This run uses the ASAP7 PDK with modified .lib files. The gates' delay, capacitance and power values were changed, so the results differ from those of the original ASAP7. The other PDK files (.lef, .gds, wire RC) are unchanged.

### config.mk
export PLATFORM = asap7
export DESIGN_NAME = mc_ctrl_fsm_v2
export DESIGN_NICKNAME = d
export VERILOG_FILES = /design/src/rtl/mc_ctrl_fsm_v2.sv
export SDC_FILE = /design/constraint.sdc
export NUM_CORES = 1
export LEC_CHECK = 0
export BC_NLDM_LIB_FILES = /design/modified/asap7sc7p5t_AO_RVT_FF_nldm_211120.lib /design/modified/asap7sc7p5t_INVBUF_RVT_FF_nldm_220122.lib /design/modified/asap7sc7p5t_OA_RVT_FF_nldm_211120.lib /design/modified/asap7sc7p5t_SIMPLE_RVT_FF_nldm_211120.lib /design/modified/asap7sc7p5t_SEQ_RVT_FF_nldm_220123.lib
export BUFFER_PORTS_ARGS = -buffer_cell BUFx4_ASAP7_75t_R
export CORE_AREA = 2 2 9.3 8.8
export CORNER = BC
export CTS_BUF_LIST = BUFx8_ASAP7_75t_R BUFx16f_ASAP7_75t_R
export DETAILED_ROUTE_END_ITERATION = 8
export DIE_AREA = 0 0 11.3 10.8
export PLACE_DENSITY = 0.86
export SLEW_MARGIN = 20
export SYNTH_ARGS = -nofsm -noshare
export SYNTH_HDL_FRONTEND = slang
export SYNTH_SLANG_ARGS = --single-unit
### constraint.sdc
# times in ps, capacitances in fF
create_clock -name clk -period 580 [get_ports clk]
set_clock_uncertainty 10 [all_clocks]
set_input_delay 58 -clock clk [delete_from_list [all_inputs] [get_ports clk]]
set_output_delay 58 -clock clk [all_outputs]
set_load 1 [all_outputs]
### src/rtl/mc_ctrl_fsm_v2.sv
// ---------------------------------------------------------------------------
// mc_ctrl_fsm_v2
//
// Multicycle control FSM that sits between the instruction register and the
// datapath (muxes, PC, register file, memory). Memory accesses use a
// request/ready handshake with wait states, and a wait-state timeout. HALT and
// TRAP are sticky terminal states that only rst leaves.
//
// Parameters:
//   MEM_TIMEOUT  max consecutive not-ready cycles in a memory wait state
//                (0 disables the timeout)
//   TO_W         width of the wait counter (MEM_TIMEOUT < 2**TO_W)
//   HALT_OP      opcode that enters HALT
//   PERF_W       width of the performance counters
//
// Optional build macro:
//   CU_PERF_CNT_EN  builds the retired / stall_cyc performance counters;
//                   when undefined both outputs are constant 0.
//
// Ports:
//   clk, rst          clock, synchronous active-high reset
//   op, funct         opcode [31:26] and funct [5:0] from the IR
//   mem_ready         memory completes the current request this cycle
//   mem_req           memory request valid
//   PCWriteCond, PCWrite, PCSource       PC update controls
//   MemRead, MemWrite                    memory controls
//   Mem2Reg, IRWrite, RegDst, RegWrite   register file / IR controls
//   ALU_A, ALU_B, ALUCtrlOp              ALU operand and operation selects
//   halted, trap, trap_cause             terminal state status
//   state_o                              current state encoding (debug)
//   retired, stall_cyc                   performance counters
// ---------------------------------------------------------------------------
module mc_ctrl_fsm_v2 #(
   parameter int unsigned MEM_TIMEOUT = 16,
   parameter int unsigned TO_W        = 8,
   parameter logic [5:0]  HALT_OP     = 6'b111111,
   parameter int unsigned PERF_W      = 32
) (
   input  logic              clk,
   input  logic              rst,
   input  logic [5:0]        op,
   input  logic [5:0]        funct,
   input  logic              mem_ready,
   output logic              mem_req,
   output logic              PCWriteCond,
   output logic              PCWrite,
   output logic [1:0]        PCSource,
   output logic              MemRead,
   output logic              MemWrite,
   output logic [1:0]        Mem2Reg,
   output logic              IRWrite,
   output logic [1:0]        RegDst,
   output logic              RegWrite,
   output logic [1:0]        ALU_A,
   output logic [1:0]        ALU_B,
   output logic [1:0]        ALUCtrlOp,
   output logic              halted,
   output logic              trap,
   output logic [1:0]        trap_cause,
   output logic [3:0]        state_o,
   output logic [PERF_W-1:0] retired,
   output logic [PERF_W-1:0] stall_cyc
);

   typedef enum logic [3:0] {
      S_FETCH    = 4'd0,
      S_DECODE   = 4'd1,
      S_MEM_ADDR = 4'd2,
      S_MEM_RD   = 4'd3,
      S_MEM_WB   = 4'd4,
      S_MEM_WR   = 4'd5,
      S_R_EXE    = 4'd6,
      S_R_WB     = 4'd7,
      S_BRANCH   = 4'd8,
      S_JUMP     = 4'd9,
      S_I_EXE    = 4'd10,
      S_I_WB     = 4'd11,
      S_HALT     = 4'd12,
      S_TRAP     = 4'd13
   } state_t;

   state_t            state_q, state_d;
   logic [TO_W-1:0]   wait_q, wait_d;
   logic [1:0]        cause_q, cause_d;

   logic isRtype, isJr, isItype, isLoad, isStore, isBranch, isJump;
   logic waitState, timeoutHit;

   assign isRtype  = (op == 6'h00);
   assign isJr     = isRtype && ((funct == 6'h08) || (funct == 6'h09));
   assign isItype  = (op inside {[6'h08:6'h0F]});
   assign isLoad   = (op inside {6'h20, 6'h21, 6'h23, 6'h24, 6'h25});
   assign isStore  = (op inside {6'h28, 6'h29, 6'h2B});
   assign isBranch = (op inside {6'h01, [6'h04:6'h07]});
   assign isJump   = (op inside {6'h02, 6'h03});

   // The timeout fires on the cycle the counter already holds MEM_TIMEOUT-1
   // not-ready cycles and this one is not ready either, so a wait state lasts
   // at most MEM_TIMEOUT cycles. A ready in that same cycle completes normally.
   assign waitState  = (state_q == S_FETCH) || (state_q == S_MEM_RD) || (state_q == S_MEM_WR);
   assign timeoutHit = (MEM_TIMEOUT != 0) && waitState && !mem_ready &&
                       (wait_q == TO_W'(MEM_TIMEOUT - 1));

   // Next-state and trap cause selection.
   always_comb begin
      state_d = state_q;
      cause_d = cause_q;
      case (state_q)
         S_FETCH: begin
            if (mem_ready) begin
               state_d = S_DECODE;
            end else if (timeoutHit) begin
               state_d = S_TRAP;
               cause_d = 2'b10;
            end
         end
         S_DECODE: begin
            if (op == HALT_OP)              state_d = S_HALT;
            else if (isRtype)               state_d = isJr ? S_JUMP : S_R_EXE;
            else if (isItype)               state_d = S_I_EXE;
            else if (isLoad || isStore)     state_d = S_MEM_ADDR;
            else if (isBranch)              state_d = S_BRANCH;
            else if (isJump)                state_d = S_JUMP;
            else begin
               state_d = S_TRAP;
               cause_d = 2'b01;
            end
         end
         S_MEM_ADDR: state_d = isStore ? S_MEM_WR : S_MEM_RD;
         S_MEM_RD, S_MEM_WR: begin
            if (mem_ready) begin
               state_d = (state_q == S_MEM_RD) ? S_MEM_WB : S_FETCH;
            end else if (timeoutHit) begin
               state_d = S_TRAP;
               cause_d = 2'b10;
            end
         end
         S_R_EXE:  state_d = S_R_WB;
         S_I_EXE:  state_d = S_I_WB;
         S_MEM_WB, S_R_WB, S_I_WB, S_BRANCH, S_JUMP: state_d = S_FETCH;
         S_HALT, S_TRAP: state_d = state_q;
         default:  state_d = S_FETCH;
      endcase
   end

   // Wait counter counts consecutive not-ready cycles while staying in the
   // same wait state; any ready or state change clears it.
   always_comb begin
      wait_d = '0;
      if (waitState && !mem_ready && (state_d == state_q)) begin
         wait_d = wait_q + TO_W'(1);
      end
   end

   // State, wait counter and trap cause registers.
   always_ff @(posedge clk) begin
      if (rst) begin
         state_q <= S_FETCH;
         wait_q  <= '0;
         cause_q <= 2'b00;
      end else begin
         state_q <= state_d;
         wait_q  <= wait_d;
         cause_q <= cause_d;
      end
   end

   // Control outputs decoded from the current state; everything is forced
   // low while rst is held so the datapath sees no spurious writes.
   always_comb begin
      mem_req     = 1'b0;
      PCWriteCond = 1'b0;
      PCWrite     = 1'b0;
      PCSource    = 2'b00;
      MemRead     = 1'b0;
      MemWrite    = 1'b0;
      Mem2Reg     = 2'b00;
      IRWrite     = 1'b0;
      RegDst      = 2'b00;
      RegWrite    = 1'b0;
      ALU_A       = 2'b00;
      ALU_B       = 2'b00;
      ALUCtrlOp   = 2'b00;
      halted      = 1'b0;
      trap        = 1'b0;
      if (!rst) begin
         case (state_q)
            S_FETCH: begin
               mem_req = 1'b1;
               MemRead = 1'b1;
               ALU_B   = 2'b01;
               if (mem_ready) begin
                  IRWrite = 1'b1;
                  PCWrite = 1'b1;
               end
            end
            S_DECODE: ALU_B = 2'b11;
            S_MEM_ADDR: begin
               ALU_A = 2'b01;
               ALU_B = 2'b10;
            end
            S_MEM_RD: begin
               mem_req = 1'b1;
               MemRead = 1'b1;
               ALU_A   = 2'b01;
               ALU_B   = 2'b10;
            end
            S_MEM_WB: begin
               RegWrite = 1'b1;
               Mem2Reg  = 2'b01;
            end
            S_MEM_WR: begin
               mem_req  = 1'b1;
               MemWrite = 1'b1;
               ALU_A    = 2'b01;
               ALU_B    = 2'b10;
            end
            S_R_EXE: begin
               ALUCtrlOp = 2'b10;
               ALU_A     = (funct inside {6'h00, 6'h02, 6'h03}) ? 2'b10 : 2'b01;
            end
            S_R_WB: begin
               RegWrite = 1'b1;
               RegDst   = 2'b01;
            end
            S_I_EXE: begin
               ALU_A     = 2'b01;
               ALU_B     = 2'b10;
               ALUCtrlOp = 2'b11;
            end
            S_I_WB: RegWrite = 1'b1;
            S_BRANCH: begin
               PCWriteCond = 1'b1;
               ALU_B       = 2'b11;
            end
            S_JUMP: begin
               PCWrite  = 1'b1;
               PCSource = isRtype ? 2'b11 : 2'b10;
               if (op == 6'h03) begin
                  RegWrite = 1'b1;
                  Mem2Reg  = 2'b10;
                  RegDst   = 2'b10;
               end else if (isRtype && (funct == 6'h09)) begin
                  RegWrite = 1'b1;
                  Mem2Reg  = 2'b10;
                  RegDst   = 2'b01;
               end
            end
            S_HALT:  halted = 1'b1;
            S_TRAP:  trap   = 1'b1;
            default: ;
         endcase
      end
   end

   assign state_o    = rst ? 4'd0 : state_q;
   assign trap_cause = rst ? 2'b00 : cause_q;

`ifdef CU_PERF_CNT_EN
   logic [PERF_W-1:0] retired_q, stall_q;
   logic              retireEvt;

   // An instruction retires when a completing state hands back to FETCH.
   assign retireEvt = (state_q inside {S_MEM_WB, S_MEM_WR, S_R_WB, S_I_WB, S_BRANCH, S_JUMP}) &&
                      (state_d == S_FETCH);

   // Counters wrap naturally; no events occur in HALT/TRAP so they freeze there.
   always_ff @(posedge clk) begin
      if (rst) begin
         retired_q <= '0;
         stall_q   <= '0;
      end else begin
         if (retireEvt)             retired_q <= retired_q + PERF_W'(1);
         if (mem_req && !mem_ready) stall_q   <= stall_q + PERF_W'(1);
      end
   end

   assign retired   = rst ? '0 : retired_q;
   assign stall_cyc = rst ? '0 : stall_q;
`else
   assign retired   = '0;
   assign stall_cyc = '0;
`endif

endmodule

### asap7_excerpts/config.mk
# Some lines of asap7/config.mk
# A value set with ?= is a default, which the design's own settings replace.
export DONT_USE_CELLS          = *x1p*_ASAP7* *xp*_ASAP7*
export DONT_USE_CELLS          += SDF* ICG*
export PLACE_DENSITY ?= 0.60
export MIN_ROUTING_LAYER       ?= M2
export MIN_CLK_ROUTING_LAYER   ?= M4
export MAX_ROUTING_LAYER       ?= M7
### asap7_excerpts/tech.lef
# Some lines of asap7/lef/asap7_tech_1x_201209.lef
LAYER M2
  TYPE ROUTING ;
  DIRECTION HORIZONTAL ;
  WIDTH 0.018 ;
  PITCH 0.045 0.036 ;
END M2
LAYER M3
  TYPE ROUTING ;
  DIRECTION VERTICAL ;
  PITCH 0.036 ;
  WIDTH 0.018 ;
END M3
LAYER M4
  TYPE ROUTING ;
  DIRECTION HORIZONTAL ;
  PITCH 0.048 ;
  WIDTH 0.024 ;
END M4
LAYER M5
  TYPE ROUTING ;
  DIRECTION VERTICAL ;
  PITCH 0.048 ;
  WIDTH 0.024 ;
END M5
LAYER M6
  TYPE ROUTING ;
  DIRECTION HORIZONTAL ;
  PITCH 0.064 ;
  WIDTH 0.032 ;
END M6
LAYER M7
  TYPE ROUTING ;
  DIRECTION VERTICAL ;
  PITCH 0.064 ;
  WIDTH 0.032 ;
  TYPE ROUTING ;
  DIRECTION VERTICAL ;
END M7
# Some lines of asap7/lef/asap7sc7p5t_28_R_1x_220121a.lef
SITE asap7sc7p5t
  CLASS CORE ;
  SIZE 0.054 BY 0.270 ;
END asap7sc7p5t
### asap7_excerpts/setRC.tcl
# Some lines of asap7/setRC.tcl
# kohm/um and fF/um, for estimates until the routed wires are extracted.
set_layer_rc -layer M2 -resistance 4.62311E-02 -capacitance 1.84542E-01
set_layer_rc -layer M3 -resistance 3.63251E-02 -capacitance 1.53955E-01
set_layer_rc -layer M4 -resistance 2.03083E-02 -capacitance 1.89434E-01
set_layer_rc -layer M5 -resistance 1.93005E-02 -capacitance 1.71593E-01
set_layer_rc -layer M6 -resistance 1.18619E-02 -capacitance 1.76146E-01
set_layer_rc -layer M7 -resistance 1.25311E-02 -capacitance 1.47030E-01
set_wire_rc -signal -resistance 3.23151E-02 -capacitance 1.73323E-01
set_wire_rc -clock -resistance 5.13971E-02 -capacitance 1.44549E-01
### asap7_excerpts/modified/cells.lib
/* modified .lib: these are not the original PDK's values */
/* An excerpt, not the whole library; the values are the modified ones that the flow read. Cells:
   for some kinds of gate, the type with the most total area after synthesis of run 1. It also
   covers part of the worst setup path after synthesis of run 1. Some of that path's arcs have their
   delay table, with only the index points near the path's slews and loads. The other tables are
   samples, cut to their first index points. All files have the units and conditions of the first.
   Everything else is left out. */
/* /design/modified/asap7sc7p5t_AO_RVT_FF_nldm_211120.lib (modified) */
library (asap7sc7p5t_AO_RVT_FF_nldm_211120) {
  delay_model : table_lookup;
  capacitive_load_unit (1,ff);
  leakage_power_unit : "1pW";
  time_unit : "1ps";
  voltage_unit : "1V";
  nom_voltage : 0.77;
  lu_table_template (delay_template_7x7_x1) {
    variable_1 : input_net_transition;
    variable_2 : total_output_net_capacitance;
  }
  cell (AO21x1_ASAP7_75t_R) {
    area : 0.08748;
    leakage_power () {
      value : 89.3965;
    }
    pin (Y) {
      direction : output;
      function : "(A1 * A2) + (B)";
      timing () {
        related_pin : "A1";
        timing_sense : positive_unate;
        timing_type : combinational;
        cell_rise (delay_template_7x7_x1) {
          index_1 ("5, 10, 20");
          index_2 ("0.72, 1.44");
          values ( \
            "16.1202, 19.094", \
            "17.268, 20.2467", \
            "19.1684, 22.2016" \
          );
        }
      }
    }
    pin (A1) {
      direction : input;
      capacitance : 0.607608;
    }
    pin (A2) {
      direction : input;
      capacitance : 0.62149;
    }
    pin (B) {
      direction : input;
      capacitance : 0.621774;
    }
  }
}
/* /design/modified/asap7sc7p5t_INVBUF_RVT_FF_nldm_220122.lib (modified) */
library (asap7sc7p5t_INVBUF_RVT_FF_nldm_211120) {
  lu_table_template (delay_template_7x7_x1) {
    variable_1 : input_net_transition;
    variable_2 : total_output_net_capacitance;
  }
  power_lut_template (power_template_7x7_x1) {
    variable_1 : input_transition_time;
    variable_2 : total_output_net_capacitance;
  }
  cell (BUFx2_ASAP7_75t_R) {
    area : 0.0729;
    leakage_power () {
      value : 146.994;
    }
    pin (Y) {
      direction : output;
      function : "A";
      timing () {
        related_pin : "A";
        timing_sense : positive_unate;
        timing_type : combinational;
        cell_rise (delay_template_7x7_x1) {
          index_1 ("5, 10, 20");
          index_2 ("1.44, 2.88");
          values ( \
            "17.1962, 20.2954", \
            "19.2625, 22.3537", \
            "22.9243, 25.9963" \
          );
        }
      }
      internal_power () {
        related_pin : "A";
        rise_power (power_template_7x7_x1) {
          index_1 ("5, 10");
          index_2 ("1.44, 2.88, 5.76");
          values ( \
            "0.234319, 0.245013, 0.256362", \
            "0.227306, 0.236617, 0.247421" \
          );
        }
      }
    }
    pin (A) {
      direction : input;
      capacitance : 0.669369;
    }
  }
  cell (INVx1_ASAP7_75t_R) {
    area : 0.04374;
    leakage_power () {
      value : 49.9028;
    }
    pin (Y) {
      direction : output;
      function : "!A";
      timing () {
        related_pin : "A";
        timing_sense : negative_unate;
        timing_type : combinational;
        cell_rise (delay_template_7x7_x1) {
          index_1 ("5, 10, 20");
          index_2 ("0.72, 1.44");
          values ( \
            "6.33211, 8.73981", \
            "8.13408, 10.7901", \
            "10.6842, 14.2122" \
          );
        }
      }
    }
    pin (A) {
      direction : input;
      capacitance : 0.60167;
    }
  }
}
/* /design/modified/asap7sc7p5t_OA_RVT_FF_nldm_211120.lib (modified) */
library (asap7sc7p5t_OA_RVT_FF_nldm_211120) {
  lu_table_template (delay_template_7x7_x1) {
    variable_1 : input_net_transition;
    variable_2 : total_output_net_capacitance;
  }
  cell (OAI21x1_ASAP7_75t_R) {
    area : 0.11664;
    leakage_power () {
      value : 140.109;
    }
    pin (Y) {
      direction : output;
      function : "(!A1 * !A2) + (!B)";
      timing () {
        related_pin : "A1";
        timing_sense : negative_unate;
        timing_type : combinational;
        cell_rise (delay_template_7x7_x1) {
          index_1 ("5, 10, 20");
          index_2 ("0.72, 1.44, 2.88");
          values ( \
            "8.9202, 11.1618, 15.499", \
            "10.6815, 12.888, 17.2384", \
            "13.621, 16.3502, 21.0103" \
          );
        }
      }
    }
    pin (A1) {
      direction : input;
      capacitance : 1.40031;
    }
    pin (A2) {
      direction : input;
      capacitance : 1.21918;
    }
    pin (B) {
      direction : input;
      capacitance : 1.55815;
    }
  }
}
/* /design/modified/asap7sc7p5t_SIMPLE_RVT_FF_nldm_211120.lib (modified) */
library (asap7sc7p5t_SIMPLE_RVT_FF_nldm_250407) {
  lu_table_template (delay_template_7x7) {
    variable_1 : input_net_transition;
    variable_2 : total_output_net_capacitance;
  }
  power_lut_template (power_template_7x7) {
    variable_1 : input_transition_time;
    variable_2 : total_output_net_capacitance;
  }
  cell (AND2x2_ASAP7_75t_R) {
    area : 0.08748;
    cell_leakage_power : 95.0451;
    leakage_power () {
      value : 95.0451;
    }
    pin (Y) {
      direction : output;
      function : "(A * B)";
      timing () {
        related_pin : "B";
        timing_sense : positive_unate;
        timing_type : combinational;
        cell_rise (delay_template_7x7) {
          index_1 ("5, 10, 20");
          index_2 ("1.44, 2.88");
          values ( \
            "13.6794, 16.0402", \
            "15.047, 17.3974", \
            "17.5536, 19.9028" \
          );
        }
      }
      internal_power () {
        related_pin : "B";
        rise_power (power_template_7x7) {
          index_1 ("5, 10");
          index_2 ("1.44, 2.88, 5.76");
          values ( \
            "0.854662, 0.883202, 0.910672", \
            "0.841738, 0.866685, 0.896935" \
          );
        }
      }
    }
    pin (A) {
      direction : input;
      capacitance : 0.627735;
    }
    pin (B) {
      direction : input;
      capacitance : 0.640482;
    }
  }
  cell (NAND2x1_ASAP7_75t_R) {
    area : 0.08748;
    cell_leakage_power : 73.753;
    leakage_power () {
      value : 73.753;
    }
    pin (Y) {
      direction : output;
      function : "(!A) + (!B)";
      timing () {
        related_pin : "A";
        timing_sense : negative_unate;
        timing_type : combinational;
        cell_rise (delay_template_7x7) {
          index_1 ("5, 10, 20");
          index_2 ("0.72, 1.44");
          values ( \
            "8.68553, 10.9281", \
            "10.5213, 12.7772", \
            "13.7696, 16.4538" \
          );
        }
      }
    }
    pin (A) {
      direction : input;
      capacitance : 1.28399;
    }
    pin (B) {
      direction : input;
      capacitance : 1.28585;
    }
  }
  cell (NOR2x1_ASAP7_75t_R) {
    area : 0.08748;
    cell_leakage_power : 74.7728;
    leakage_power () {
      value : 74.7728;
    }
    pin (Y) {
      direction : output;
      function : "(!A * !B)";
      timing () {
        related_pin : "A";
        timing_sense : negative_unate;
        timing_type : combinational;
        cell_rise (delay_template_7x7) {
          index_1 ("5, 10");
          index_2 ("0.72, 1.44");
          values ( \
            "6.6585, 8.51233", \
            "7.85451, 9.76751" \
          );
        }
      }
    }
    pin (A) {
      direction : input;
      capacitance : 0.958707;
    }
    pin (B) {
      direction : input;
      capacitance : 0.971687;
    }
  }
  cell (OR2x2_ASAP7_75t_R) {
    area : 0.08748;
    pin (Y) {
      direction : output;
      function : "(A) + (B)";
      timing () {
        related_pin : "B";
        timing_sense : positive_unate;
        timing_type : combinational;
        cell_fall (delay_template_7x7) {
          index_1 ("10, 20");
          index_2 ("1.44, 2.88");
          values ( \
            "24.9791, 28.4359", \
            "29.2503, 32.6877" \
          );
        }
      }
    }
    pin (A) {
      direction : input;
      capacitance : 0.602825;
    }
    pin (B) {
      direction : input;
      capacitance : 0.600644;
    }
  }
  cell (OR3x1_ASAP7_75t_R) {
    area : 0.08748;
    cell_leakage_power : 58.9734;
    leakage_power () {
      value : 58.9734;
    }
    pin (Y) {
      direction : output;
      function : "(A) + (B) + (C)";
    }
    pin (A) {
      direction : input;
      capacitance : 0.68638;
    }
    pin (B) {
      direction : input;
      capacitance : 0.643846;
    }
    pin (C) {
      direction : input;
      capacitance : 0.678581;
    }
  }
  cell (OR3x4_ASAP7_75t_R) {
    area : 0.13122;
    pin (Y) {
      direction : output;
      function : "(A) + (B) + (C)";
      timing () {
        related_pin : "C";
        timing_sense : positive_unate;
        timing_type : combinational;
        cell_fall (delay_template_7x7) {
          index_1 ("10, 20, 40, 80");
          index_2 ("2.88, 5.76, 11.52");
          values ( \
            "49.4999, 54.274, 61.945", \
            "51.8718, 56.6458, 64.3119", \
            "56.5438, 61.3052, 68.9634", \
            "64.397, 69.2968, 77.1174" \
          );
        }
      }
    }
    pin (A) {
      direction : input;
      capacitance : 0.687169;
    }
    pin (B) {
      direction : input;
      capacitance : 0.643976;
    }
    pin (C) {
      direction : input;
      capacitance : 0.674388;
    }
  }
  cell (OR4x2_ASAP7_75t_R) {
    area : 0.11664;
    pin (Y) {
      direction : output;
      function : "(A) + (B) + (C) + (D)";
      timing () {
        related_pin : "A";
        timing_sense : positive_unate;
        timing_type : combinational;
        cell_fall (delay_template_7x7) {
          index_1 ("40, 80, 160");
          index_2 ("2.88, 5.76");
          values ( \
            "57.0424, 64.3876", \
            "69.5695, 77.0356", \
            "88.4795, 96.1095" \
          );
        }
      }
    }
    pin (A) {
      direction : input;
      capacitance : 0.689801;
    }
    pin (B) {
      direction : input;
      capacitance : 0.644669;
    }
    pin (C) {
      direction : input;
      capacitance : 0.642267;
    }
    pin (D) {
      direction : input;
      capacitance : 0.661201;
    }
  }
  cell (TIELOx1_ASAP7_75t_R) {
    area : 0.04374;
    cell_leakage_power : 1.40981;
    leakage_power () {
      value : 1.40981;
    }
    pin (L) {
      direction : output;
      function : "0";
    }
  }
  cell (XOR2x2_ASAP7_75t_R) {
    area : 0.16038;
    cell_leakage_power : 135.639;
    leakage_power () {
      value : 135.639;
    }
    pin (Y) {
      direction : output;
      function : "(A * !B) + (!A * B)";
      timing () {
        related_pin : "B";
        timing_sense : non_unate;
        timing_type : combinational;
        cell_rise (delay_template_7x7) {
          index_1 ("5, 10, 20, 40");
          index_2 ("1.44, 2.88, 5.76");
          values ( \
            "28.9827, 32.1769, 37.643", \
            "30.9784, 34.1817, 39.634", \
            "34.5898, 37.7904, 43.2455", \
            "39.9929, 43.1792, 48.6272" \
          );
        }
      }
    }
    pin (A) {
      direction : input;
      capacitance : 0.846452;
    }
    pin (B) {
      direction : input;
      capacitance : 0.919479;
    }
  }
}
/* /design/modified/asap7sc7p5t_SEQ_RVT_FF_nldm_220123.lib (modified) */
library (asap7sc7p5t_SEQ_RVT_FF_nldm_220123) {
  lu_table_template (delay_template_7x7) {
    variable_1 : input_net_transition;
    variable_2 : total_output_net_capacitance;
  }
  power_lut_template (passive_power_template_7x1) {
    variable_1 : input_transition_time;
  }
  cell (DFFHQNx1_ASAP7_75t_R) {
    area : 0.2916;
    leakage_power () {
      value : 134.121;
    }
    pin (QN) {
      direction : output;
      function : "IQN";
      timing () {
        related_pin : "CLK";
        timing_sense : non_unate;
        timing_type : rising_edge;
        cell_fall (delay_template_7x7) {
          index_1 ("5, 10");
          index_2 ("2.88, 5.76");
          values ( \
            "64.0109, 77.6553", \
            "66.3663, 80.0092" \
          );
        }
      }
    }
    pin (CLK) {
      direction : input;
      capacitance : 0.553331;
      internal_power () {
        when : "(!D * !QN)";
        fall_power (passive_power_template_7x1) {
          index_1 ("5, 10");
          values ( \
            "1.1314, 1.12227" \
          );
        }
      }
    }
    pin (D) {
      direction : input;
      capacitance : 0.658631;
    }
    ff (IQN,IQNN) {
      clocked_on : "CLK";
      next_state : "!D";
    }
  }
}
# results with the modified .lib
After elaboration in Yosys (flattened, before gate mapping). Cells that the tools add are included. W data, S select, Z words.

Logic and storage cells: 141. Bits of input ports: 15. Output and inout bits: 91. Register bits: 14.

$lt $le $gt $ge: 4. Reduce and logical (&&, ||, !) cells: 30. Muxes and demuxes: 63. Bitwise logic cells: 1. Add/sub/neg operators: 1. Eq/ne operators: 39.

Operator list (number): $eq A6 B6 Y1 const B (9); $mux W2 (20); $mux W4 (9); $pmux W4 S7 (1); $eq A4 B4 Y1 const B (6); $eq A6 B2 Y1 const B (4); $mux W1 (21); $pmux W2 S2 (5); $eq A4 B3 Y1 const B (4); $ne A2 B2 Y1 const B (7); $eq A6 B4 Y1 const B (2); $logic_not A6 Y1 (2); $mux W3 (4); $reduce_or A2 Y1 (5); $reduce_and A9 Y1 (1); $add A8 B1 Y8 const B (1); $eq A4 B2 Y1 const B (2); $eq A8 B4 Y1 const B (1); $logic_and A1 B1 Y1 (7); $eq A6 B1 Y1 const B (1); $ge A6 B3 Y1 const B (1); $ge A6 B4 Y1 const B (1); $le A6 B3 Y1 const B (1); $le A6 B4 Y1 const B (1); other kinds (14) (22).

Longest topological paths before layout. Gate-level depths: netlist of run 1.

Depth in word-level cells: 13. Mapped depth: 7. Depth with buffers taken out: 6.

Least setup slack after synthesis of run 1. No wires, ideal clock.

Path type: register to register. From: register wait_q[0]. To: register wait_q[7]. Period minus slack after synthesis: 290.4 ps. Required time: 546.8 ps. Arrival time: 257.3 ps. Library setup time: 23.2 ps. Cell stages (with the launch flop): 6. Path buffers: 0. Path slack: 289.6 ps. Cell sequence: DFFHQNx1 -> OR4x2 -> OR3x4 -> OR2x2 -> XOR2x2 -> AND2x2.

Longest elaborated chain between the ends: 9. Elaborated cells on any way between the ends: 11. Classes of those cells: add/sub: 1; eq/ne: 2; mux: 4; bitwise: 1; reduce/logical: 3.

Ends and longest elaborated chain: start: declaration (RTL line 83) `logic [TO_W-1:0] wait_q, wait_d;`; start signal: assignment (RTL line 163) `wait_q <= wait_d;`; $eq A8 B4 Y1 (RTL line 102) `(wait_q == TO_W'(MEM_TIMEOUT - 1));`; $logic_and A1 B1 Y1 (RTL line 101) `assign timeoutHit = (MEM_TIMEOUT != 0) && waitState && !mem_ready &&`; $mux W4 (RTL line 112, 133); $mux W4, on equally long branches (RTL line 131, 110); $pmux W4 S7 (RTL line 108) `case (state_q)`; $eq A4 B4 Y1 (RTL line 150) `if (waitState && !mem_ready && (state_d == state_q)) begin`; $logic_and A1 B1 Y1 (RTL line 150); $not A1 Y1 (no source line); $reduce_or A2 Y1 (no source line).

Parallel ways exist; a longest one is shown, timed or not. A chain may end at the register's enable or synchronous reset.

Worst setup path in the final report of run 1.
From: register state_q[2]. To: output port RegWrite.

Longest elaborated chain between the ends: 4. Elaborated cells on any way between the ends: 7. Classes of those cells: eq/ne: 4; mux: 2; reduce/logical: 1.

Ends and longest elaborated chain: start: declaration (RTL line 82) `state_t state_q, state_d;`; start signal: assignment (RTL line 162) `state_q <= state_d;`; $eq A4 B4 Y1 / $eq A4 B3 Y1 (equally long branches) (RTL line 187) `case (state_q)`; $reduce_or A3 Y1 (no source line); $pmux W1 S2 * (RTL line 187); $mux W1 * (RTL line 186) `if (!rst) begin`; end: declaration (RTL line 53) `output logic RegWrite,`.

Every way passes the cells marked *; elsewhere a longest branch is shown, timed or not.

The excerpt's cells in the synthesized netlist of run 1.
Cells by type: BUFx2 (number 71, area of all instances 5.176 um2); DFFHQNx1 (number 14, area of all instances 4.082 um2); AND2x2 (number 17, area of all instances 1.487 um2); NOR2x1 (number 15, area of all instances 1.312 um2); NAND2x1 (number 13, area of all instances 1.137 um2); AO21x1 (number 9, area of all instances 0.787 um2); OR3x1 (number 9, area of all instances 0.787 um2); INVx1 (number 16, area of all instances 0.700 um2); OAI21x1 (number 6, area of all instances 0.700 um2); XOR2x2 (number 3, area of all instances 0.481 um2); OR2x2 (number 2, area of all instances 0.175 um2); OR3x4 (number 1, area of all instances 0.131 um2); OR4x2 (number 1, area of all instances 0.117 um2); TIELOx1 (number 1, area of all instances 0.044 um2); types not in the excerpt (15) (number 53, area of all instances 6.007 um2); all cells (number 231, area of all instances 23.124 um2).

Worst setup path after synthesis of run 1, arc by arc. No wires, ideal clock.

Path type: register to register. Clock arrival at the launching flip-flop: 0.0 ps.

Arcs: DFFHQNx1 (pins CLK -> QN, edges rise -> fall, input transition 0.0 ps, load 4.22 fF, cell delay 68.0 ps); OR4x2 (pins A -> Y, edges fall -> fall, input transition 47.8 ps, load 4.22 fF, cell delay 62.9 ps); OR3x4 (pins C -> Y, edges fall -> fall, input transition 28.0 ps, load 2.55 fF, cell delay 53.2 ps); OR2x2 (pins B -> Y, edges fall -> fall, input transition 19.8 ps, load 1.62 fF, cell delay 29.6 ps); XOR2x2 (pins B -> Y, edges fall -> rise, input transition 13.0 ps, load 0.64 fF, cell delay 30.3 ps); AND2x2 (pins B -> Y, edges rise -> rise, input transition 8.5 ps, load 0.66 fF, cell delay 13.4 ps).

Arrival time: 257.3 ps. Required time: 546.8 ps. Path slack: 289.6 ps.

# results with the modified .lib
==> results.md, run 1 <==
- Status: completed
- Synth cell types: 29
- Slowest stage delay, CP: roughly 120 ps
- Iter 0 DRT Violations: 15
- GRT Util Overall: ~5.8%
- Setup crit start kind: flip-flop
- FILL cells: ~280
- VDD IR max: about 0.0017 V
- F_max: 2530 MHz
- Root Buffer: BUFx8
- Routed vias: 1823
- Clock power share: approximately 24%
- Nets: 284
- Comb power frac: a little under two fifths
- Setup violations, final: 0
- Clock buffer depth: 2
- CP delay by family, top: flip-flops
- Worst Max-Slew Pin Slew: around 170 ps
- Net Sw Power: approximately 0.056 mW
- Pwr per Cell Area: approximately 7000 nW/um^2
- Setup crit end kind: output pin
- Clock latency on the worst-skew pair: between 40 and 50 ps
- Int Power: between 0.1 and 0.15 mW
- Routed len/inst: 1.90 um
- Critical setup path kind: flip-flop to output pin
- Synth cell count leaders: 71 x BUFx2, 17 x AND2x2, 16 x INVx1
- Setup repair after global routing missed its margin: false
- Clock transition at path regs: ~13 ps
- CTS tree: built
- H-tree depth: 1
- Worst path slowest cell: DFFHQNx1
- Io pins: around 110
- Setup bufs post-CTS: 0
- Sw Share: between 20 and 30%
- Post-Place Cell Area: 26.3 um^2
- Share of layout cells above drive strength 1: 30.6%
- Hold buffer count at cts: 0
- # DRC: 0
- P&R area growth vs syn: 16.7%
- FP Rows: 24
- CP Data Arrival Time: between 300 and 400 ps
- Final RePlAce weighted congestion: around 0.57
- RR Startpoint: state_q[1]
- Post-synth top area share: 22.4%
- DIE HEIGHT: about 11 um
- Die X: approximately 11 um
- Ranking of synthesized cells by area: BUFx2 22%, DFFHQNx1 18%, AND2x2 6.4%, NOR2x1 5.7%, NAND2x1 4.9%
- Most used flip-flop cell after synthesis: DFFHQNx1
- Post-synth ARST share: 0%
- Synth Register Bits: 14
- Hold Vio Cnt, Final: 0
- Yosys warning total: 1
- Core Util, Final: approximately 58%
- Fin crit period: 396 ps
- CP max FO: 16
- DP HPWL: between 500 and 600 um
- Max Slew Vio Count: 0
- Count leader, synth: BUFx2
- First-pass GRT wire length: roughly 900 um
- Core ar.: between 40 and 50 um^2
- Fin Setup TNS: 0 ps
- Pin count of the biggest net entering global routing: 21
- Leak pwr: 19.7 nW
- Required time of the critical path: around 500 ps
- Max-Cap Viols: 0
- Gr ovfl total: 0
- ANT cells: 0
- Initial Utilization: around 49%
- Reg power frac: approximately two fifths
- Leading area contributor after synthesis: BUFx2
- CP bufs+invs: 1
- PortBufs: 41
- Min-delay src: rst
- Vias in the first global route: approximately 1700
- Number of buffers created by CTS: 3
- Die Area: between 100 and 150 um^2
- Post-CTS sizing: 0
- Rel. slew slack: between 40% and 50%
- Vias per cell: around 5.8
- TritonCTS Sinks: 14
- Final WL: roughly 600 um
- Number of cells produced by synthesis: about 230
- Crit path from: state_q[2]
- Period Utilization, post-route: 68.2%
- Crit-path cells: NAND2x1 -> OR4x1 -> AOI21x1 -> AO21x1 -> BUFx4
- Mean area per synthesized cell: between 0.1 and 0.15 um^2
- Antenna Nets Post-Route: 0
- Sequential share of the synthesized area: about 18%
- First-pass DRT Iterations: 2
- Syn Std Cell Area: 23.1 um^2
- Finished Cell Area: 27.0 um^2
- Worst hold path type: primary input to flip-flop
[worst paths after layout]
check | to | slack [ps] | depth (start not counted)
worst max-delay path | RegWrite | 184 | 5
worst min-delay path | state_q[3] | 25 | 2
worst max register to register | state_q[3] | 249 | 5
worst min register to register | wait_q[3] | 54 | 2
[registers in the layout (all words and copies together) (netlist names)]
name,flops
wait_q,8
cause_q,2
state_q,4
[placed cells by master (no fill, tap or decap), drive strengths merged]
| cell | n |
|---|---|
| AO21 | 9 |
| AND3 | 11 |
| OAI22 | 1 |
| AND5 | 3 |
| AO22 | 3 |
| OAI21 | 6 |
| AND2 | 17 |
| OR4 | 5 |
| NOR2 | 15 |
| NAND2 | 13 |
| XNOR2 | 1 |
| AND4 | 6 |
| INV | 16 |
| BUF | 45 |
| NOR3 | 1 |
| TIELO | 64 |
| XOR2 | 3 |
| AOI21 | 6 |
| OA21 | 6 |
| OA211 | 4 |
| OR2 | 2 |
| AO211 | 1 |
| DFFHQN | 14 |
| AOI211 | 2 |
| AO32 | 3 |
| OR3 | 11 |
[through the flow]
| step | worst slack (ps) | total power [mW] | cells | hold WS [ps] |
|---|---|---|---|---|
| after floorplan | 290 | 0.135 | 294 | 51.4 |
| after global placement | 242 | 0.144 | 312 | 52.6 |
| after detailed placement | 238 | 0.144 | 312 | 52.7 |
| after CTS | 186 | 0.189 | 316 | 24.4 |
| after global routing | 178 | 0.195 | 316 | 25.7 |
| final | 184 | 0.189 | 316 | 25.4 |
[area by class of cell]
type | count | area, um^2 | share of cell area [%]
Multi-Input combinational cell | 129 | 13.1 | 48.6
Timing Repair Buffer | 41 | 4.18 | 15.5
Inverter | 16 | 0.700 | 2.59
Sequential cell | 14 | 4.08 | 15.1
Tie cell | 64 | 2.80 | 10.4
Clock buffer | 4 | 0.700 | 2.59
Tap cell | 48 | 1.40 | 5.19
[cells by family (layout without fill, tap and decap cells)]
group                     count (synthesis)  in the layout  share of synthesized area, %
AOI/OAI and AO/OA                        41             41                          20.5
and+or+nand+nor                          84             84                          33.5
DFF                                      14             14                          17.7
buffers and inverters                    87             61                          25.4
xor gates and xnor gates                  4              4                          2.77
other                                     1             64                         0.189
[metal layers]
| layer | vias to the layer above | track usage [%] | wire length (um) |
|---|---|---|---|
| M4 | 47 | 3.57 | 82 |
| M1 | 726 | - | - |
| M3 | 162 | 9.80 | 222 |
| M2 | 888 | 12.1 | 239 |
| M6 | 0 | 0 | 0 |
| M5 | 0 | 3.00 | 56 |
| M7 | - | 0 | 0 |
[worst reg2reg max path, stage delays in order, from the launching register on]
cell      delay [ps]
DFFHQNx1         104
INVx1             56
OR3x2             60
AO211x2           35
OA211x2           37
AOI21x1           13
[power groups by stage]
| stage | clock (mW) | combinational, mW | sequential (mW) |
|---|---|---|---|
| floorplan | 0 | 0.0661 | 0.0690 |
| CTS | 0.0466 | 0.0690 | 0.0735 |
| global placement | 0 | 0.0685 | 0.0752 |
| detailed placement | 0 | 0.0688 | 0.0754 |
| finish | 0.0463 | 0.0696 | 0.0736 |
| global route | 0.0478 | 0.0734 | 0.0740 |
(Power assumes the default switching activity.)
==> run 2, diff against run 1 <==
--- a/config.mk
+++ b/config.mk
@@ -5,14 +5,15 @@
 export SDC_FILE = /design/constraint.sdc
 export NUM_CORES = 1
 export LEC_CHECK = 0
+export ABC_AREA = 1
 export BC_NLDM_LIB_FILES = /design/modified/asap7sc7p5t_AO_RVT_FF_nldm_211120.lib /design/modified/asap7sc7p5t_INVBUF_RVT_FF_nldm_220122.lib /design/modified/asap7sc7p5t_OA_RVT_FF_nldm_211120.lib /design/modified/asap7sc7p5t_SIMPLE_RVT_FF_nldm_211120.lib /design/modified/asap7sc7p5t_SEQ_RVT_FF_nldm_220123.lib
 export BUFFER_PORTS_ARGS = -buffer_cell BUFx4_ASAP7_75t_R
-export CORE_AREA = 2 2 9.3 8.8
+export CORE_AREA = 2 2 10 9.4
 export CORNER = BC
 export CTS_BUF_LIST = BUFx8_ASAP7_75t_R BUFx16f_ASAP7_75t_R
 export DETAILED_ROUTE_END_ITERATION = 8
-export DIE_AREA = 0 0 11.3 10.8
-export PLACE_DENSITY = 0.86
+export DIE_AREA = 0 0 12 11.4
+export PLACE_DENSITY = 0.81
 export SLEW_MARGIN = 20
 export SYNTH_ARGS = -nofsm -noshare
 export SYNTH_HDL_FRONTEND = slang
==> constraint.sdc (replaced) <==
# times in ps, capacitances in fF
create_clock -name clk -period 380 [get_ports clk]
set_clock_uncertainty 10 [all_clocks]
set_input_delay 38 -clock clk [delete_from_list [all_inputs] [get_ports clk]]
set_output_delay 38 -clock clk [all_outputs]
set_load 1 [all_outputs]
# results with the modified .lib
==> run 2 against run 1 <==
Routed wire length decreased by 0.17%. Setup slack worse by 160 ps. Critical path type unchanged. Non-clock buffer count unchanged. Final cell count is 13% higher.
==> results.md, run 2 <==
- Root Buffer: BUFx8
- Fin Setup TNS: 0 ps
- F_max: 2850 MHz
- Ranking of synthesized cells by area: BUFx2 18%, DFFHQNx1 15%, NOR2x1 15%, AND3x1 7.9%, NAND2x1 5.9%
- Rel. slew slack: 69.9%
- Gr ovfl total: 0
- Post-synth ARST share: 0%
- Vias per cell: between 5 and 6
- Setup crit end kind: output pin
- Vias in the first global route: around 1900
- Routed wl M4: ~71 um
- Fin crit period: 351 ps
- Status: completed
- Final WS setup: between 20 and 30 ps
- Worst slack, placed: ~81 ps
- Path depth of the worst reg2reg path: 10
- Synth cell types: 26
- Final WL: roughly 600 um
- Setup bufs post-CTS: 0
- Worst path slowest cell: DFFHQNx1
- VDD IR max: 0.00252 V
- Die X: about 12 um
- Max reg flops: 8
- DIE HEIGHT: between 10 and 15 um
- Final Power: around 0.35 mW
- CP Data Arrival Time: 303 ps
- First-pass GRT wire length: roughly 960 um
- Yosys warning total: 1
- Leak pwr: between 20 and 25 nW
- Clock latency on the worst-skew pair: between 40 and 50 ps
- Crit-path cells: NAND2x1 -> NOR2x2 -> AO21x1 -> OA21x2 -> INVx1 -> OAI21x1 -> BUFx4
- Hold buffer count at cts: 0
- Pin count of the biggest net entering global routing: 15
- Period Utilization, post-route: between 90% and 100%
- Nets: 320
- P&R area growth vs syn: 15.3%
- DP Cell Count: between 300 and 400
- H-tree depth: 1
- Iter 0 DRT Violations: 22
- Most frequent cells in the layout: 64 x TIELOx1, 46 x NOR2x1, 41 x BUFx4
- Initial Utilization: between 40% and 50%
- Critical setup path kind: flip-flop to output pin
- Setup repair after global routing missed its margin: false
- Most common cell after layout, fill and taps aside: TIELOx1
- Max Slew Vio Count: 0
- Setup crit start kind: flip-flop
- Slowest stage delay, CP: approximately 94 ps
- Count leader, synth: BUFx2
- Hold Vio Cnt, Final: 0
- Non-filler cells, final: 356
- Io pins: approximately 110
- Routed vias: approximately 1900
- CP max FO: 7
- Final RePlAce weighted congestion: 0.603
- Synth cell count leaders: 66 x BUFx2, 46 x NOR2x1, 24 x AND3x1
- PortBufs: between 40 and 50
- WL M3: around 260 um
- Number of buffers created by CTS: 3
- Worst Max-Slew Pin Slew: slightly below 100 ps
- TritonCTS Sinks: 14
- Most used flip-flop cell after synthesis: DFFHQNx1
- Biggest regs: wait_q (8), state_q (4), cause_q (2)
- Worst hold path type: primary input to flip-flop
- Antenna Nets Post-Route: 0
- First-pass DRT Iterations: 3
- Post-CTS sizing: 0
- Required time of the critical path: around 330 ps
- Die Area: 137 um^2
- Synth Register Bits: 14
- Share of layout cells above drive strength 1: 28.3%
- Core Util, Final: between 50% and 60%
- DP HPWL: ~560 um
- Pwr per Cell Area: around 12000 nW/um^2
- CTS tree: built
- FP Rows: 26
- Mean area per synthesized cell: between 0.1 and 0.15 um^2
- Sequential share of the synthesized area: between 10% and 20%
- ANT cells: 0
- Syn Std Cell Area: ~27 um^2
- Routed len/inst: around 1.7 um
- Clock transition at path regs: ~13 ps
- Setup violations, final: 0
- Clock buffer depth: 2
- M2 WL: roughly 220 um
- Leading area contributor after synthesis: BUFx2
- GRT Util Overall: between 5 and 6%
- Number of cells produced by synthesis: about 260
- Most flop-heavy register: wait_q
- Max-Cap Viols: 0
- Core ar.: between 50 and 60 um^2
- # DRC: 0
- Post-synth top area share: 18.1%
- WHS Path Cells: 2
run 2: metal layers:
| metal | part of all wire (%) | vias up | global-route usage, % |
|---|---|---|---|
| M5 | 8.7 | 0 | 2.65 |
| M3 | 43 | 150 | 9.73 |
| M1 | - | 770 | - |
| M4 | 12 | 58 | 3.17 |
| M7 | 0 | - | 0 |
| M2 | 37 | 918 | 10.3 |
| M6 | 0 | 0 | 0 |
run 2: area by class of cell:
class	instances	area, um^2
Fill cell	355	25.1
Multi-Input combinational cell	152	15.9
Timing Repair Buffer	41	4.18
Sequential cell	14	4.08
Tie cell	64	2.80
Tap cell	52	1.52
Inverter	29	1.46
Clock buffer	4	0.700
run 2: cell families after synthesis:
kind of cell    after synthesis  synth area share (%)
buf+inv                      97                  24.7
simple gates                126                  48.5
compound gates               24                  10.1
flops                        14                  15.4
xor+xnor                      2                  1.21
other cells                   1                 0.165
run 2: critical path: cells and delay by family (launching register included):
family                 cells  cell delay (ps)
AO/OA/AOI/OAI              3               56
flip-flops                 1               94
AND/OR/NAND/NOR            2               63
buffers and inverters      2               43
run 2: power by group:
part	total, mW	switching, mW	internal [mW]
clock network	0.0698	0.0207	0.0492
logic	0.168	0.0982	0.0694
registers	0.117	0.0121	0.105
run 2: path summary, 6_finish.rpt:
kind | start | endpoint | slack (ps)
max | state_q[3] | ALU_A[0] | 29
min | rst | state_q[3] | 6
max reg2reg | state_q[2] | wait_q[6] | 120
min reg2reg | wait_q[1] | wait_q[1] | 52
run 2: per-stage QoR:
step	cell area [um^2]	hold WS [ps]
floorplan	29.3	41.8
global placement	29.9	50.7
detailed placement	29.9	51.3
CTS	30.6	5.84
global route	30.6	7.43
finish	30.6	6.26
==> run 3, diff against run 2 <==
--- a/config.mk
+++ b/config.mk
@@ -8,12 +8,14 @@
 export ABC_AREA = 1
 export BC_NLDM_LIB_FILES = /design/modified/asap7sc7p5t_AO_RVT_FF_nldm_211120.lib /design/modified/asap7sc7p5t_INVBUF_RVT_FF_nldm_220122.lib /design/modified/asap7sc7p5t_OA_RVT_FF_nldm_211120.lib /design/modified/asap7sc7p5t_SIMPLE_RVT_FF_nldm_211120.lib /design/modified/asap7sc7p5t_SEQ_RVT_FF_nldm_220123.lib
 export BUFFER_PORTS_ARGS = -buffer_cell BUFx4_ASAP7_75t_R
-export CORE_AREA = 2 2 10 9.4
+export CELL_PAD_IN_SITES_DETAIL_PLACEMENT = 0
+export CELL_PAD_IN_SITES_GLOBAL_PLACEMENT = 1
+export CORE_AREA = 2 2 11.5 10.7
 export CORNER = BC
 export CTS_BUF_LIST = BUFx8_ASAP7_75t_R BUFx16f_ASAP7_75t_R
 export DETAILED_ROUTE_END_ITERATION = 8
-export DIE_AREA = 0 0 12 11.4
-export PLACE_DENSITY = 0.81
+export DIE_AREA = 0 0 13.5 12.7
+export PLACE_DENSITY_LB_ADDON = 0.1
 export SLEW_MARGIN = 20
 export SYNTH_ARGS = -nofsm -noshare
 export SYNTH_HDL_FRONTEND = slang
==> constraint.sdc (replaced) <==
# times in ps, capacitances in fF
create_clock -name clk -period 380 [get_ports clk]
set_clock_uncertainty 10 [all_clocks]
set_input_delay 38 -clock clk [delete_from_list [all_inputs] [get_ports clk]]
set_output_delay 38 -clock clk [all_outputs]
set_load 5 [all_outputs]
# results with the modified .lib
==> run 3 against run 2 <==
First-iteration DRC count is 82% higher. Non-clock buffer count stayed put. Utilization is 16 points lower. Combinational power is 23% higher. Global-route usage is 0.89 points lower. Sequential share of layout area is 0.051 points lower. Register-to-register slack hardly changed. Setup slack worse by 2.3 ps. Critical path depth is 1 higher. Die area is 25% higher. Highest routed layer unchanged.
==> results.md, run 3 (same netlist as run 2, synthesis figures left out) <==
- Status: completed
- FILL cells: about 470
- R2R setup slack: roughly 120 ps
- Setup violations, final: 0
- Iter 0 DRT Violations: 40
- Antenna Nets Post-Route: 0
- Non-filler cells, final: approximately 370
- Io pins: around 110
- FP Rows: 31
- First-pass GRT wire length: ~1000 um
- Setup crit start kind: flip-flop
- M3 Use GR: 7.14%
- Vias per cell: roughly 5.1
- Hold Vio Cnt, Final: 0
- PortBufs: around 40
- Worst hold path type: primary input to flip-flop
- Die X: ~14 um
- TritonCTS Sinks: 14
- Clock latency on the worst-skew pair: 45 ps
- Initial Utilization: roughly 34%
- H-tree depth: 1
- DP Cell Count: approximately 360
- Most frequent cells in the layout: 64 x TIELOx1, 46 x NOR2x1, 41 x BUFx4
- Number of buffers created by CTS: 3
- Core Util, Final: between 30% and 40%
- Setup crit end kind: output pin
- Core ar.: about 80 um^2
- Share of layout cells above drive strength 1: around 28%
- Most flop-heavy register: wait_q
- Routed vias: 1865
- P&R area growth vs syn: 15.7%
- RR Endpoint: wait_q[6]
- Root Buffer: BUFx8
- GRT M4 Usage: under 10%
- Period Utilization, post-route: 92.9%
- Fin Setup TNS: 0 ps
- Crit path from: state_q[2]
- Most common cell after layout, fill and taps aside: TIELOx1
- Gr ovfl total: 0
- Smallest hold slack: a little over 9 ps
- Worst Max-Slew Pin Slew: around 97 ps
- Pin count of the biggest net entering global routing: 15
- Hold buffer count at cts: 0
- Nets: 320
- Rel. slew slack: about 70%
- Required time of the critical path: 332 ps
- Biggest regs: wait_q (8), state_q (4), cause_q (2)
- Pwr per Cell Area: around 12000 nW/um^2
- DP HPWL: 587 um
- Worst setup path endpoint: ALU_A[0]
- Critical setup path kind: flip-flop to output pin
- Clock transition at path regs: roughly 13 ps
- Post-CTS sizing: 0
- Max reg flops: 8
- Leak pwr: ~24 nW
- Setup repair after global routing missed its margin: false
- GRT Util Overall: under 10%
- Gr busiest metal: M2
- Clock buffer depth: 2
- Die Area: 171 um^2
- Final WL: approximately 650 um
- RR Startpoint: state_q[2]
- M2 usage: between 10% and 20%
- ANT cells: 0
- VDD IR max: between 0.002 and 0.0025 V
- Final RePlAce weighted congestion: approximately 0.55
- Routed len/inst: 1.77 um
- Fin crit period: between 300 and 400 ps
- Max Slew Vio Count: 0
- CP Data Arrival Time: 305 ps
- Vias in the first global route: between 1500 and 2000
- # DRC: 0
- DIE HEIGHT: between 10 and 15 um
- Setup bufs post-CTS: 0
- F_max: 2830 MHz
- CP max FO: 6
- Max-Cap Viols: 0
- CTS tree: built
- Path depth of the worst reg2reg path: 10
- First-pass DRT Iterations: 3
-- run 3: area by class of cell --
cell class                      instances  area (um^2)  area share [%]
Clock buffer                            3        0.525            1.71
Inverter                               29         1.46            4.74
Multi-Input combinational cell        152         15.9            51.7
Sequential cell                        14         4.08            13.3
Tap cell                               62         1.81            5.88
Tie cell                               64         2.80            9.11
Timing Repair Buffer                   41         4.18            13.6
-- run 3: critical path, stage by stage, from the launching register on --
cell	delay (ps)
DFFHQNx1	93
INVx3	18
NAND2x1	25
NOR2x2	18
AO21x1	24
OA21x2	20
INVx1	15
OAI21x1	12
BUFx4	32
-- run 3: power breakdown --
group | leakage (nW) | switching [mW] | internal (mW)
registers | 2.04 | 0.0122 | 0.105
logic | 21.3 | 0.137 | 0.0699
clock network | 0.772 | 0.0195 | 0.0371
total | 24.1 | 0.169 | 0.212
-- run 3: metal layers --
metal,vias to the layer above,routed length (um)
M1,769,-
M2,914,274
M3,137,244
M4,45,84
M5,0,42
M6,0,0
M7,-,0
-- run 3: how the worst min path moves through the flow --
stage | startpoint | end | slack (ps) | cells past startpoint
after global routing | rst | state_q[3] | 10 | 2
final | rst | state_q[1] | 9 | 2
after detailed placement | wait_q[1] | wait_q[1] | 51 | 2
after floorplan | mem_ready | state_q[0] | 42 | 3
after CTS | rst | state_q[3] | 8 | 2
after global placement | wait_q[1] | wait_q[1] | 51 | 2
-- run 3: stage by stage --
step / power, mW / instance area [um^2] / worst slack (ps)
floorplan: 0.303 / 29.3 / 111
global placement: 0.329 / 30.2 / 78.0
detailed placement: 0.328 / 30.2 / 76.3
global route: 0.394 / 30.7 / 19.3
finish: 0.380 / 30.7 / 26.9
CTS: 0.383 / 30.7 / 25.3
